## config.mk

```make
export PLATFORM = asap7
export DESIGN_NAME = trail_writer
export DESIGN_NICKNAME = d
export VERILOG_FILES = /design/src/rtl/tron_pkg.sv /design/src/rtl/fb_addr_calc.sv /design/src/rtl/trail_writer.sv
export SDC_FILE = /design/constraint.sdc
export NUM_CORES = 1
export LEC_CHECK = 0
export BUFFER_PORTS_ARGS = -buffer_cell BUFx2_ASAP7_75t_R
export CORE_MARGIN = 1
export CORE_UTILIZATION = 23
export CORNER = BC
export CTS_CLUSTER_DIAMETER = 30
export DETAILED_ROUTE_END_ITERATION = 16
export MAX_ROUTING_LAYER = M5
export SLEW_MARGIN = 20
export SYNTH_ARGS = -nofsm -noshare
export SYNTH_HDL_FRONTEND = slang
export SYNTH_SLANG_ARGS = --single-unit
```

## constraint.sdc

```tcl
# times in ps, capacitances in fF
create_clock -name clk -period 758 [get_ports clk]
set_input_delay 113.7 -clock clk [delete_from_list [all_inputs] [get_ports clk]]
set_output_delay 113.7 -clock clk [all_outputs]
set_load 0.5 [all_outputs]
```

## src/rtl/tron_pkg.sv

```systemverilog
// Shared definitions for the packed 4bpp frame buffer: geometry, colour
// enum, writer FSM states and the nibble merge used by read-modify-write.
package tron_pkg;

  localparam int H_RES    = 640;
  localparam int V_RES    = 480;
  localparam int FB_WORDS = H_RES * V_RES / 2;
  localparam int ADDR_W   = 19;

  typedef enum logic [3:0] {
    COL_BG       = 4'h0,
    COL_WALL     = 4'h1,
    COL_P1_TRAIL = 4'h2,
    COL_P1_HEAD  = 4'h3,
    COL_P2_TRAIL = 4'h4,
    COL_P2_HEAD  = 4'h5,
    COL_CRASH    = 4'hE,
    COL_TEXT     = 4'hF
  } color_e;

  localparam color_e CLEAR_COLOR = COL_BG;

  typedef enum logic [2:0] {
    ST_IDLE,
    ST_RD,
    ST_WAIT,
    ST_WR,
    ST_CLEAR
  } tw_state_e;

  // Replace one pixel of a packed word; even x lives in the high nibble.
  function automatic logic [7:0] merge_nibble(input logic [7:0] word,
                                              input logic       lo,
                                              input logic [3:0] col);
    return lo ? {word[7:4], col} : {col, word[3:0]};
  endfunction

endpackage

```

## src/rtl/fb_addr_calc.sv

```systemverilog
// Pixel (x, y) to packed word address and nibble select. The row stride
// is 320 words (640 pixels, two per byte) built from shifts so the
// display read path can share the same block without a multiplier.
module fb_addr_calc import tron_pkg::*; #(
  parameter int AW = ADDR_W
) (
  input  logic [9:0]    x,
  input  logic [9:0]    y,
  output logic [AW-1:0] word_addr,
  output logic          nib_lo
);

  // y*320 + x/2, low bit of x picks the nibble
  always_comb begin
    word_addr = (AW'(y) << 8) + (AW'(y) << 6) + AW'(x[9:1]);
    nib_lo    = x[0];
  end

endmodule

```

## src/rtl/trail_writer.sv

```systemverilog
// Write-side master for the packed frame buffer: single-pixel paints by
// read-modify-write, plus a full-screen clear sweep.
//
// state    | meaning
// ---------+-----------------------------------------------------------
// ST_IDLE  | waiting for a paint request or a clear
// ST_RD    | read address presented for the latched pixel's word
// ST_WAIT  | RAM data valid, merged byte registered
// ST_WR    | merged byte written back (one cycle)
// ST_CLEAR | writing background to every word, one per cycle
module trail_writer import tron_pkg::*; #(
  parameter int     H_RES       = tron_pkg::H_RES,
  parameter int     V_RES       = tron_pkg::V_RES,
  parameter int     ADDR_W      = tron_pkg::ADDR_W,
  parameter color_e CLEAR_COLOR = tron_pkg::CLEAR_COLOR
) (
  input  logic              clk,
  input  logic              rst_n,
  input  logic              req_valid,
  output logic              req_ready,
  input  logic [9:0]        req_x,
  input  logic [9:0]        req_y,
  input  logic [3:0]        req_color,
  input  logic              clear_req,
  output logic              clear_done,
  output logic              busy,
  output logic [ADDR_W-1:0] read_address,
  input  logic [7:0]        ram_data_out,
  output logic [ADDR_W-1:0] write_address,
  output logic [7:0]        ram_data_in,
  output logic              we
);

  localparam logic [ADDR_W-1:0] LAST_WORD = ADDR_W'(H_RES * V_RES / 2 - 1);

  tw_state_e         state_q, state_d;
  logic [9:0]        x_q, y_q;
  color_e            col_q;
  logic [7:0]        merged_q;
  logic [ADDR_W-1:0] cnt_q;
  logic              clear_pend_q;
  logic              clear_done_q;
  logic [ADDR_W-1:0] word_addr;
  logic              nib_lo;
  logic              ready_int;
  logic              accept;
  logic              req_in_range;

  fb_addr_calc #(.AW(ADDR_W)) u_addr (
    .x         (x_q),
    .y         (y_q),
    .word_addr (word_addr),
    .nib_lo    (nib_lo)
  );

  // Range test on the request itself; it is what gets latched on accept.
  always_comb begin
    req_in_range = (int'(req_x) < H_RES) && (int'(req_y) < V_RES);
  end

  // Next-state logic; a clear always wins over a paint request in IDLE.
  always_comb begin
    state_d   = state_q;
    ready_int = 1'b0;
    accept    = 1'b0;
    unique case (state_q)
      ST_IDLE: begin
        if (clear_req || clear_pend_q) begin
          state_d = ST_CLEAR;
        end else begin
          ready_int = 1'b1;
          if (req_valid) begin
            accept = 1'b1;
            if (req_in_range) state_d = ST_RD;
          end
        end
      end
      ST_RD:   state_d = ST_WAIT;
      ST_WAIT: state_d = ST_WR;
      ST_WR:   state_d = (clear_req || clear_pend_q) ? ST_CLEAR : ST_IDLE;
      ST_CLEAR: begin
        if (cnt_q == LAST_WORD) state_d = ST_IDLE;
      end
      default: state_d = ST_IDLE;
    endcase
  end

  // Output decode; RAM strobes come straight from state so reset kills them at once.
  always_comb begin
    req_ready     = rst_n && ready_int;
    busy          = (state_q != ST_IDLE);
    we            = (state_q == ST_WR) || (state_q == ST_CLEAR);
    read_address  = word_addr;
    write_address = (state_q == ST_CLEAR) ? cnt_q : word_addr;
    ram_data_in   = (state_q == ST_CLEAR) ? {CLEAR_COLOR, CLEAR_COLOR} : merged_q;
    clear_done    = clear_done_q;
  end

  // State register.
  always_ff @(posedge clk or negedge rst_n) begin
    if (!rst_n) state_q <= ST_IDLE;
    else        state_q <= state_d;
  end

  // Request latch and merged-byte register for the read-modify-write.
  always_ff @(posedge clk or negedge rst_n) begin
    if (!rst_n) begin
      x_q      <= '0;
      y_q      <= '0;
      col_q    <= COL_BG;
      merged_q <= '0;
    end else begin
      if (accept) begin
        x_q   <= req_x;
        y_q   <= req_y;
        col_q <= color_e'(req_color);
      end
      if (state_q == ST_WAIT) merged_q <= merge_nibble(ram_data_out, nib_lo, col_q);
    end
  end

  // Clear sweep counter, deferred-clear flag and completion pulse.
  always_ff @(posedge clk or negedge rst_n) begin
    if (!rst_n) begin
      cnt_q        <= '0;
      clear_pend_q <= 1'b0;
      clear_done_q <= 1'b0;
    end else begin
      if (state_d == ST_CLEAR && state_q != ST_CLEAR) cnt_q <= '0;
      else if (state_q == ST_CLEAR)                   cnt_q <= cnt_q + 1'b1;

      if (state_d == ST_CLEAR)
        clear_pend_q <= 1'b0;
      else if (clear_req && (state_q == ST_RD || state_q == ST_WAIT))
        clear_pend_q <= 1'b1;

      clear_done_q <= (state_q == ST_CLEAR) && (cnt_q == LAST_WORD);
    end
  end

endmodule

```

==> metrics.cfg, run 1 <==
[min_path]
hold_end = clear_pend_q
hold_path.class = reg -> reg
hp-start = clear_pend_q
worstHoldPathCells = 1

[critical_path]
cp-end-kind = output port
worstPathMaxFanout = 6
worstPathArrival_ps = 426
r2r_cells = 7
r2r_start = cnt_q[0]
r2r_slack_ps = 422
critPathLaunchType = flip-flop
required_ps = 644
timing.rr.end = cnt_q[17]
critical_path_class = reg -> out

[finish]
syn_to_final_growth_pct = 18.9
layout-drive-gt1-share = 0.363
nNetsFinal = 568
final_util = 0.281
layout_commonest_cell = BUFx2
diodes = 0
final_cell_mix = BUFx2, DFFASRHQNx1, TIEHIx1, NOR2x1

[yosys]
seq_area_frac_synth = 0.386
synthesis.area_um2 = 55.0
ys_seq_elements = 56
avgSynthCellArea_um2 = 0.133
yosysTopAreaCell = DFFASRHQNx1
synth_area_leaders = DFFASRHQNx1, NOR2x1, AO21x1
synth_cells = 412
synth-main-ff-cell = DFFASRHQNx1
async_reset_ff_frac = 1.00
synth_warnings = 1
synth_top_area_frac = 0.386
synthDistinctLibCells = 32

[sta]
finalCriticalPeriod_ps = 540
tightest_slew_ps = 231
tns_ps = 0
skew_ps = 4.34
hold_viol = 0
timing_max_transition_violations_final = 0
finalSetupViolations = 0
rsz0062_at_grt = false
max_slew_margin = 0.279
fin_crit_sh = 0.712
fmaxAchievable_ghz = 1.85

[cts]
cts_setup_buffers = 0
clkTransAtPathRegs_ps = 23
cts_hold_buf = 0
clockRootBuffer = BUFx4
htreeDepth = 2
clock_latency_ps = 46
clockBufferDepth = 2
cts-resized-gates = 0
cts_tree = done
numCtsBuffers = 5
cts.sinks = 56

[drt]
vias = 3863
avgViaCountPerCell = 6.03
routed_wl_um = 1220
m4WireLength_um = 82
post_drt_wl_per_cell_um = 1.90
wl_m2_um = 483
antenna_left = 0
drc = 0
first_pass_iters = 4
drt_iter0_markers = 68
wl_m3_um = 589

[global_routing]
grt_pass1_vias = 3629
grt_max_degree = 58
gr-total-overflow = 0
grt_pass1_wl_um = 1910
grt_use_total = 0.0635

[power_and_ir_drop]
p_sw_mw = 0.331
p_int_mw = 0.491
ir_drop_uv = 2800
p_per_area_mw_per_mm2 = 12600
comb_power_share = 0.679
clkPwrFrac = 0.067
power.total_mw = 0.822
pwr-share-seq = 0.254
p_leak_nw = 34.5
switching_share = 0.403

[die]
core_um2 = 233
die_area_um2 = 305
fp.dieW_um = 17.5
start_util = 0.236
io_pins = 86
rows = 56
die_h_um = 17.5

[placed_design]
place_congestion = 0.596
io_buffers = 85
place_hpwl_um = 959

[outcome]
status = finished, final reports clean

[run]
drv_cap = 0

==> power groups by stage <==
stage	Clock [mW]	Combinational, mW	Sequential, mW
3_5_place_dp	0	0.565	0.212
5_1_grt	0.0591	0.589	0.214
4_1_cts	0.0566	0.566	0.209
3_3_place_gp	0	0.564	0.212
2_1_floorplan	0	0.448	0.182
6_report	0.0553	0.558	0.209
==> layout make-up <==
cell class                 count  area (um^2)
fill                        1123          167
multi-input combinational    293         30.1
sequential                    56         21.2
timing repair buffer          86         6.28
tap                          112         3.27
tie                           56         2.45
inverter                      31         1.36
clock buffer                   5        0.510
clock inverter                 2        0.190
==> how the worst max path moves through the flow <==
stage                 from                 to  slack [ps]  cells past startpoint
floorplan           y_q[2]  write_address[14]         302                     10
global placement    y_q[2]  write_address[14]         274                     11
detailed placement  y_q[2]  write_address[14]         267                     11
CTS                 y_q[2]  write_address[14]         215                     11
global route        y_q[2]  write_address[14]         199                     11
finish              y_q[2]  write_address[14]         218                     11
==> through the flow <==
step | worst slack [ps] | std cells | area (um^2) | hold slack, ps
floorplan | 302 | 467 | 57.4 | 37.6
global placement | 274 | 634 | 64.7 | 39.5
detailed placement | 267 | 634 | 64.7 | 39.3
CTS | 215 | 641 | 65.4 | 40.1
global route | 199 | 641 | 65.4 | 41.1
finish | 218 | 641 | 65.4 | 40.0
==> Yosys cell counts (4+ instances only) <==
library cell,instances
DFFASRHQNx1,56
NOR2x1,51
AO21x1,39
NAND2x1,39
INVx1,31
BUFx2,30
OA21x2,27
AND3x1,21
AND2x2,18
XNOR2x2,14
XOR2x2,13
OA211x2,8
OR3x1,8
AOI21x1,6
OR2x2,6
OR4x1,6
AO22x1,5
OAI21x1,5
OR3x4,4
==> flip-flops by register name, summed over array words and instances, names as in the netlist <==
name	flops
col_q	4
x_q	10
y_q	10
clear_done	1
state_q	3
cnt_q	19
clear_pend_q	1
merged_q	8
==> critical path: stages (launching register included) <==
cell and delay, ps:
DFFASRHQNx1 65, FAx1 72, AND2x2 26, FAx1 30, NOR2x1 16, AO22x1 23
AO22x1 30, OA211x2 36, OR4x1 30, XOR2x2 26, AO21x1 13, BUFx2 13
==> layer usage <==
metal	part of all wire	vias to the layer above	track usage
M5	0.051	0	0.0181
M4	0.067	63	0.0174
M2	0.40	2114	0.109
M7	0	-	-
M3	0.48	157	0.0949
M1	-	1529	-
M6	0	0	-
==> logic make-up (layout without fill, tap and decap cells) <==
logic type | Yosys count | count (layout) | synth area share
fa+ha+maj | 5 | 5 | 0.0159
compound gates | 96 | 96 | 0.180
xor+xnor | 27 | 27 | 0.0787
other cells | 1 | 56 | 0.000795
buf+inv | 62 | 124 | 0.0660
flops | 56 | 56 | 0.386
simple gates | 165 | 165 | 0.273
No activity file was read; power rests on OpenSTA's default activity.
==> inputs of run 2 (changes only) <==
--- a/config.mk
+++ b/config.mk
@@ -5,6 +5,7 @@
 export SDC_FILE = /design/constraint.sdc
 export NUM_CORES = 1
 export LEC_CHECK = 0
+export ABC_AREA = 1
 export BUFFER_PORTS_ARGS = -buffer_cell BUFx2_ASAP7_75t_R
 export CORE_MARGIN = 1
 export CORE_UTILIZATION = 23
==> constraint.sdc (replaced) <==
# times in ps, capacitances in fF
create_clock -name clk -period 550 [get_ports clk]
set_input_delay 82.5 -clock clk [delete_from_list [all_inputs] [get_ports clk]]
set_output_delay 82.5 -clock clk [all_outputs]
set_load 0.5 [all_outputs]
==> run 2 against run 1 <==
  * Utilization decreased by 0.36 points
  * Via count up 8.9%
  * Die area grew 7.6%
  * Sequential share of layout area down 2.5 points
  * Sequential power shrank 49%
  * Synthesized cell count grew 16%
  * Non-clock buffer count up 3
  * Clock power rose by 56%
  * Global-route usage decreased by 0.15 points
  * Worst setup slack got worse by 100 ps
  * Combinational power fell by 97%
  * Critical path depth is the same
  * Largest power group is now registers
==> metrics.cfg, run 2 <==
[yosys]
synth_cells = 479  ; +16%
avgSynthCellArea_um2 = 0.125  ; -6.6%
yosysMostFrequentCell = INVx1
synth-main-ff-cell = DFFASRHQNx1
seq_area_frac_synth = 0.356  ; -0.0304
synthDistinctLibCells = 33  ; +3.1%
synth_top_area_frac = 0.356  ; -0.0304
async_reset_ff_frac = 1.00  ; unchanged
synth_area_leaders = DFFASRHQNx1, NAND2x1, NOR2x1
synthesis.area_um2 = 59.7  ; +8.6%
synth_commonest_cells = INVx1, NAND2x1, DFFASRHQNx1
ys_seq_elements = 56  ; unchanged
yosysTopAreaCell = DFFASRHQNx1
synth_warnings = 1  ; unchanged

[run]
drv_cap = 0  ; unchanged

[sta]
skew_ps = 4.23  ; -0.109 ps
finalSetupViolations = 0  ; unchanged
finalCriticalPeriod_ps = 434
hold_viol = 0  ; unchanged
rsz0062_at_grt = false
tns_ps = 0  ; unchanged
timing_max_transition_violations_final = 0  ; unchanged
fmaxAchievable_ghz = 2.31
max_slew_margin = 0.532  ; +0.254
fin_crit_sh = 0.788
tightest_slew_ps = 150  ; -81.2 ps

[drt]
drt_iter0_markers = 37  ; -46%
drc = 0  ; unchanged
post_drt_wl_per_cell_um = 1.75  ; -7.7%
vias = 4206  ; +8.9%
routed_wl_um = 1260  ; +3.8%
avgViaCountPerCell = 5.83  ; -3.2%
antenna_left = 0  ; unchanged
first_pass_iters = 3  ; -1

[finish]
largest-register = cnt_q
nFillCells = 1243  ; +11%
largest_reg_flops = 19  ; unchanged
final_cell_mix = BUFx2, INVx1, NAND2x1, DFFASRHQNx1, TIEHIx1
diodes = 0  ; unchanged
layout-drive-gt1-share = 0.285  ; -0.0777
layout_commonest_cell = BUFx2
nNetsFinal = 641  ; +13%
final_area_um2 = 70.9  ; +8.4%
reg.largest.list = cnt_q: 19 flops, x_q: 10 flops, y_q: 10 flops
syn_to_final_growth_pct = 18.7

[critical_path]
worstPathArrival_ps = 351  ; -75 ps
critPathLaunchType = flip-flop
cp-end-kind = output port
required_ps = 468  ; -177 ps
critical_path_class = reg -> out
worstPathMaxFanout = 4  ; -2

[power_and_ir_drop]
p_int_mw = 0.151  ; -69%
pwr-share-seq = 0.505  ; +0.251
switching_share = 0.287  ; -0.116
p_leak_nw = 42.7  ; +24%
p_per_area_mw_per_mm2 = 2980  ; -76%
power.total_mw = 0.211  ; -74%
comb_power_share = 0.085  ; -0.594
p_sw_mw = 0.0607  ; -82%
ir_drop_uv = 1030  ; -63%
clkPwrFrac = 0.410  ; +0.343

[cts]
cts_tree = done
cts_setup_buffers = 0  ; unchanged
numCtsBuffers = 5  ; unchanged
cts.sinks = 56  ; unchanged
htreeDepth = 2  ; unchanged
cts_hold_buf = 0  ; unchanged
clockBufferDepth = 2  ; unchanged
clock_latency_ps = 46  ; about the same
clockRootBuffer = BUFx4
cts-resized-gates = 0  ; unchanged
clkTransAtPathRegs_ps = 22  ; about the same

[placed_design]
place_congestion = 0.566  ; -5.0%
dpl_cell_area_um2 = 69.6  ; +7.6%
io_buffers = 85  ; unchanged
place_hpwl_um = 1040  ; +8.9%

[outcome]
status = finished, final reports clean

[global_routing]
grt_pass1_wl_um = 1970  ; +3.5%
grt_pass1_vias = 3992  ; +10%
grt_max_degree = 58  ; unchanged
gr-total-overflow = 0  ; unchanged
grt_use_total = 0.0620  ; -0.00152

[die]
fp.dieW_um = 18.1  ; +3.7%
core_um2 = 255  ; +9.8%
die_area_um2 = 328  ; +7.6%
start_util = 0.234  ; -0.00265
die_h_um = 18.1  ; +3.7%
io_pins = 86  ; unchanged
rows = 59  ; +5.4%

[min_path]
hold_path.class = reg -> reg

run 2: cell types whose count changed in the layout (fill, tap and decap cells not counted), sizes merged, moves of 6 or more:
| cell | previous run | this run |
|---|---|---|
| OA211 | 8 | 2 |
| XOR2 | 13 | 20 |
| XNOR2 | 14 | 5 |
| OR3 | 12 | 1 |
| AO21 | 39 | 45 |
| AND2 | 18 | 12 |
| OAI21 | 5 | 27 |
| INV | 33 | 78 |
| OR2 | 9 | 1 |
| AND3 | 22 | 41 |
| NAND2 | 39 | 65 |
run 2: through the flow:
step,hold slack [ps],util,worst slack [ps],std cells
after floorplan,40.5,-,195,534
after global placement,42.6,0.272,170,711
after detailed placement,43.2,0.272,166,711
after CTS,43.4,0.276,114,719
after global routing,45.3,0.277,98.9,721
final,43.3,0.277,116,721
run 2: worst paths after layout:
kind	cells past startpoint	startpoint	slack, ps	endpoint
hold reg to reg	1	cnt_q[15]	43	cnt_q[15]
setup reg to reg	9	state_q[2]	277	cnt_q[17]
hold / removal	1	cnt_q[15]	43	cnt_q[15]
max in group asynchronous	2	rst_n	451	y_q[8]
min in group asynchronous	2	rst_n	60	x_q[3]
setup / recovery	11	y_q[2]	116	write_address[12]
run 2: area by class of cell:
class,instances,area [um^2],area share
tie,56,2.45,0.0346
tap,118,3.44,0.0486
inverter,77,3.53,0.0498
clock inverter,1,0.0729,0.00103
sequential,56,21.2,0.300
timing repair buffer,89,6.78,0.0957
clock buffer,7,0.816,0.0115
multi-input combinational,317,32.5,0.459
run 2: cells by family after synthesis:
group                      synth area share
adders and majority gates            0.0103
DFF                                   0.356
buffers and inverters                0.0987
and+or+nand+nor                       0.284
xor gates and xnor gates             0.0686
other                              0.000733
AOI/OAI and AO/OA                     0.182
run 2: routing by layer:
metal,track usage,up-vias,wire length (um)
M3,0.0968,160,629
M1,-,1680,-
M4,0.0167,65,76
M6,-,0,0
M5,0.0168,0,71
M2,0.102,2301,487
M7,-,-,0
run 2: worst max-delay path, cell delays in order, from the launching register on:
cell,delay (ps)
DFFASRHQNx1,61
FAx1,82
INVx1,14
NOR2x1,18
FAx1,28
INVx1,17
NAND2x1,14
OAI21x1,12
XOR2x2,27
INVx2,5
AO21x1,14
BUFx2,13
run 2: power by group through the flow:
stage	Clock [mW]	Sequential [mW]	Combinational, mW
6_report	0.0865	0.107	0.0180
3_3_place_gp	0	0.110	0.0182
5_1_grt	0.0934	0.107	0.0194
2_1_floorplan	0	0.110	0.00760
3_5_place_dp	0	0.110	0.0182
4_1_cts	0.0889	0.107	0.0182
==> inputs of run 3 (changes only) <==
==> constraint.sdc (replaced) <==
# times in ps, capacitances in fF
create_clock -name clk -period 443 [get_ports clk]
set_input_delay 66.45 -clock clk [delete_from_list [all_inputs] [get_ports clk]]
set_output_delay 66.45 -clock clk [all_outputs]
set_load 0.5 [all_outputs]
==> run 3 against run 2 <==
  * Critical path depth stayed put
  * Critical endpoint unchanged
  * Utilization is 0.14 points lower
  * Hold slack worse by 12 ps
  * Register-to-register slack worse by 140 ps
  * Routed wire length is 0.47% higher
  * Clock-buffer cell count is 1 lower
  * Combinational power is 25% higher
  * Total power is 23% higher
  * Die area stayed put
  * Final cell count is 0.14% lower
  * Non-clock buffer count is 1 lower
  * Clock power is 21% higher
==> metrics.cfg, run 3 (synthesized netlist as in run 2, its figures left out) <==
[outcome]
status = finished, final reports clean

[sta]
fin_ws_ps = 24.9  ; -91.5 ps
tightest_slew_ps = 140  ; -9.52 ps
finalCriticalPeriod_ps = 418
tns_ps = 0  ; unchanged
finalSetupViolations = 0  ; unchanged
timing_max_transition_violations_final = 0  ; unchanged
max_slew_margin = 0.562  ; +0.0298
fin_crit_sh = 0.944
rsz0062_at_grt = false
hold_viol = 0  ; unchanged
skew_ps = 3.32  ; -0.912 ps
fmaxAchievable_ghz = 2.39

[critical_path]
worstPathArrival_ps = 352  ; about the same
required_ps = 377  ; -91 ps
cp-end-kind = output port
critPathLaunchType = flip-flop
critical_path_class = reg -> out
worstPathMaxFanout = 4  ; unchanged

[cts]
cts.sinks = 56  ; unchanged
cts_tree = done
clkTransAtPathRegs_ps = 23  ; +2 ps
htreeDepth = 2  ; unchanged
clockBufferDepth = 2  ; unchanged
cts_setup_buffers = 0  ; unchanged
clockRootBuffer = BUFx4
numCtsBuffers = 5  ; unchanged
clock_latency_ps = 47  ; about the same
cts-resized-gates = 0  ; unchanged
cts_hold_buf = 0  ; unchanged

[global_routing]
use_m4 = 0.0172  ; +0.000482
grt_use_total = 0.0626  ; +0.000676
use_m3 = 0.0998  ; +0.00303
grt_pass1_vias = 4038  ; +1.2%
grt_pass1_wl_um = 2010  ; +1.8%
gr-total-overflow = 0  ; unchanged
busiest_layer = M2
grt_max_degree = 57  ; -1.7%
use_m2 = 0.103  ; +0.000796

[die]
core_um2 = 255  ; unchanged
die_area_um2 = 328  ; unchanged
io_pins = 86  ; unchanged
rows = 59  ; unchanged
die_h_um = 18.1  ; unchanged
fp.dieW_um = 18.1  ; unchanged
start_util = 0.234  ; unchanged

[drt]
post_drt_wl_per_cell_um = 1.76  ; +0.61%
antenna_left = 0  ; unchanged
drt_iter0_markers = 68  ; +84%
drc = 0  ; unchanged
first_pass_iters = 3  ; unchanged
routed_wl_um = 1270  ; +0.47%
vias = 4173  ; -0.78%
avgViaCountPerCell = 5.80  ; -0.65%

[finish]
layout-drive-gt1-share = 0.284  ; -0.00119
layout_commonest_cell = BUFx2
largest_reg_flops = 19  ; unchanged
seqCellArea_um2 = 21.2  ; unchanged
final_cell_mix = BUFx2, INVx1, NAND2x1, DFFASRHQNx1, TIEHIx1
layout.cells.non_filler = 720  ; -0.14%
final_util = 0.276  ; -0.00137
reg.largest.list = cnt_q: 19 flops, x_q: 10 flops, y_q: 10 flops
multi_input_area_um2 = 32.5  ; unchanged
largest-register = cnt_q
nNetsFinal = 640  ; -0.16%
syn_to_final_growth_pct = 18.1
diodes = 0  ; unchanged
nFillCells = 1268  ; +2.0%

[placed_design]
place_congestion = 0.554  ; -2.3%
io_buffers = 85  ; unchanged
place_hpwl_um = 1050  ; +0.51%
dp_slack_ps = 74.9  ; -91.2 ps
dp_cells = 712  ; +0.14%

[run]
drv_cap = 0  ; unchanged

[power_and_ir_drop]
ir_drop_uv = 2010  ; +95%
p_leak_nw = 41.8  ; -2.0%
p_per_area_mw_per_mm2 = 3690  ; +24%

[min_path]
hold_path.class = in -> reg

-- run 3: per-stage QoR --
| step | cell area (um^2) | total power [mW] | hold slack, ps |
|---|---|---|---|
| 2_1_floorplan | 62.1 | 0.146 | 40.5 |
| 3_3_place_gp | 69.6 | 0.160 | 42.5 |
| 3_5_place_dp | 69.6 | 0.160 | 42.6 |
| 4_1_cts | 70.5 | 0.264 | 30.2 |
| 5_1_grt | 70.5 | 0.270 | 28.3 |
| 6_report | 70.5 | 0.260 | 31.5 |
-- run 3: worst max-delay path, stage by stage, from the launching register on --
cell         delay, ps
DFFASRHQNx1         61
FAx1                81
INVx1               14
NOR2x1              18
FAx1                27
INVx1               17
NAND2x1             14
OAI21x1             12
XOR2x2              27
INVx2                5
AO21x1              15
BUFx2               13
-- run 3: area by class of cell --
class	count	area share
well taps	118	0.0488
inverters	77	0.0500
repair buffers	88	0.0916
clock buffers	6	0.00972
tie cells	56	0.0347
multi-input cells	317	0.462
flip-flops and latches	56	0.301
clock inverters	2	0.00248
-- run 3: final timing paths --
kind | cells after the start | slack [ps] | startpoint | end
max in group asynchronous | 2 | 359 | rst_n | y_q[7]
min reg2reg | 1 | 43 | cnt_q[15] | cnt_q[15]
min in group asynchronous | 2 | 48 | rst_n | x_q[3]
min | 2 | 32 | req_color[0] | col_q[0]
max reg2reg | 6 | 142 | state_q[2] | cnt_q[7]
max | 11 | 25 | y_q[2] | write_address[12]
-- run 3: routing by layer --
layer	share of wire	wire length [um]
M2	0.38	488
M3	0.50	635
M4	0.070	89
M5	0.044	56
M6	0	0
M7	0	0
-- run 3: where the power goes --
group          total (mW)  switching [mW]  internal (mW)
sequential          0.133        0.000613          0.132
clock               0.105          0.0647         0.0407
combinational      0.0225          0.0141        0.00835
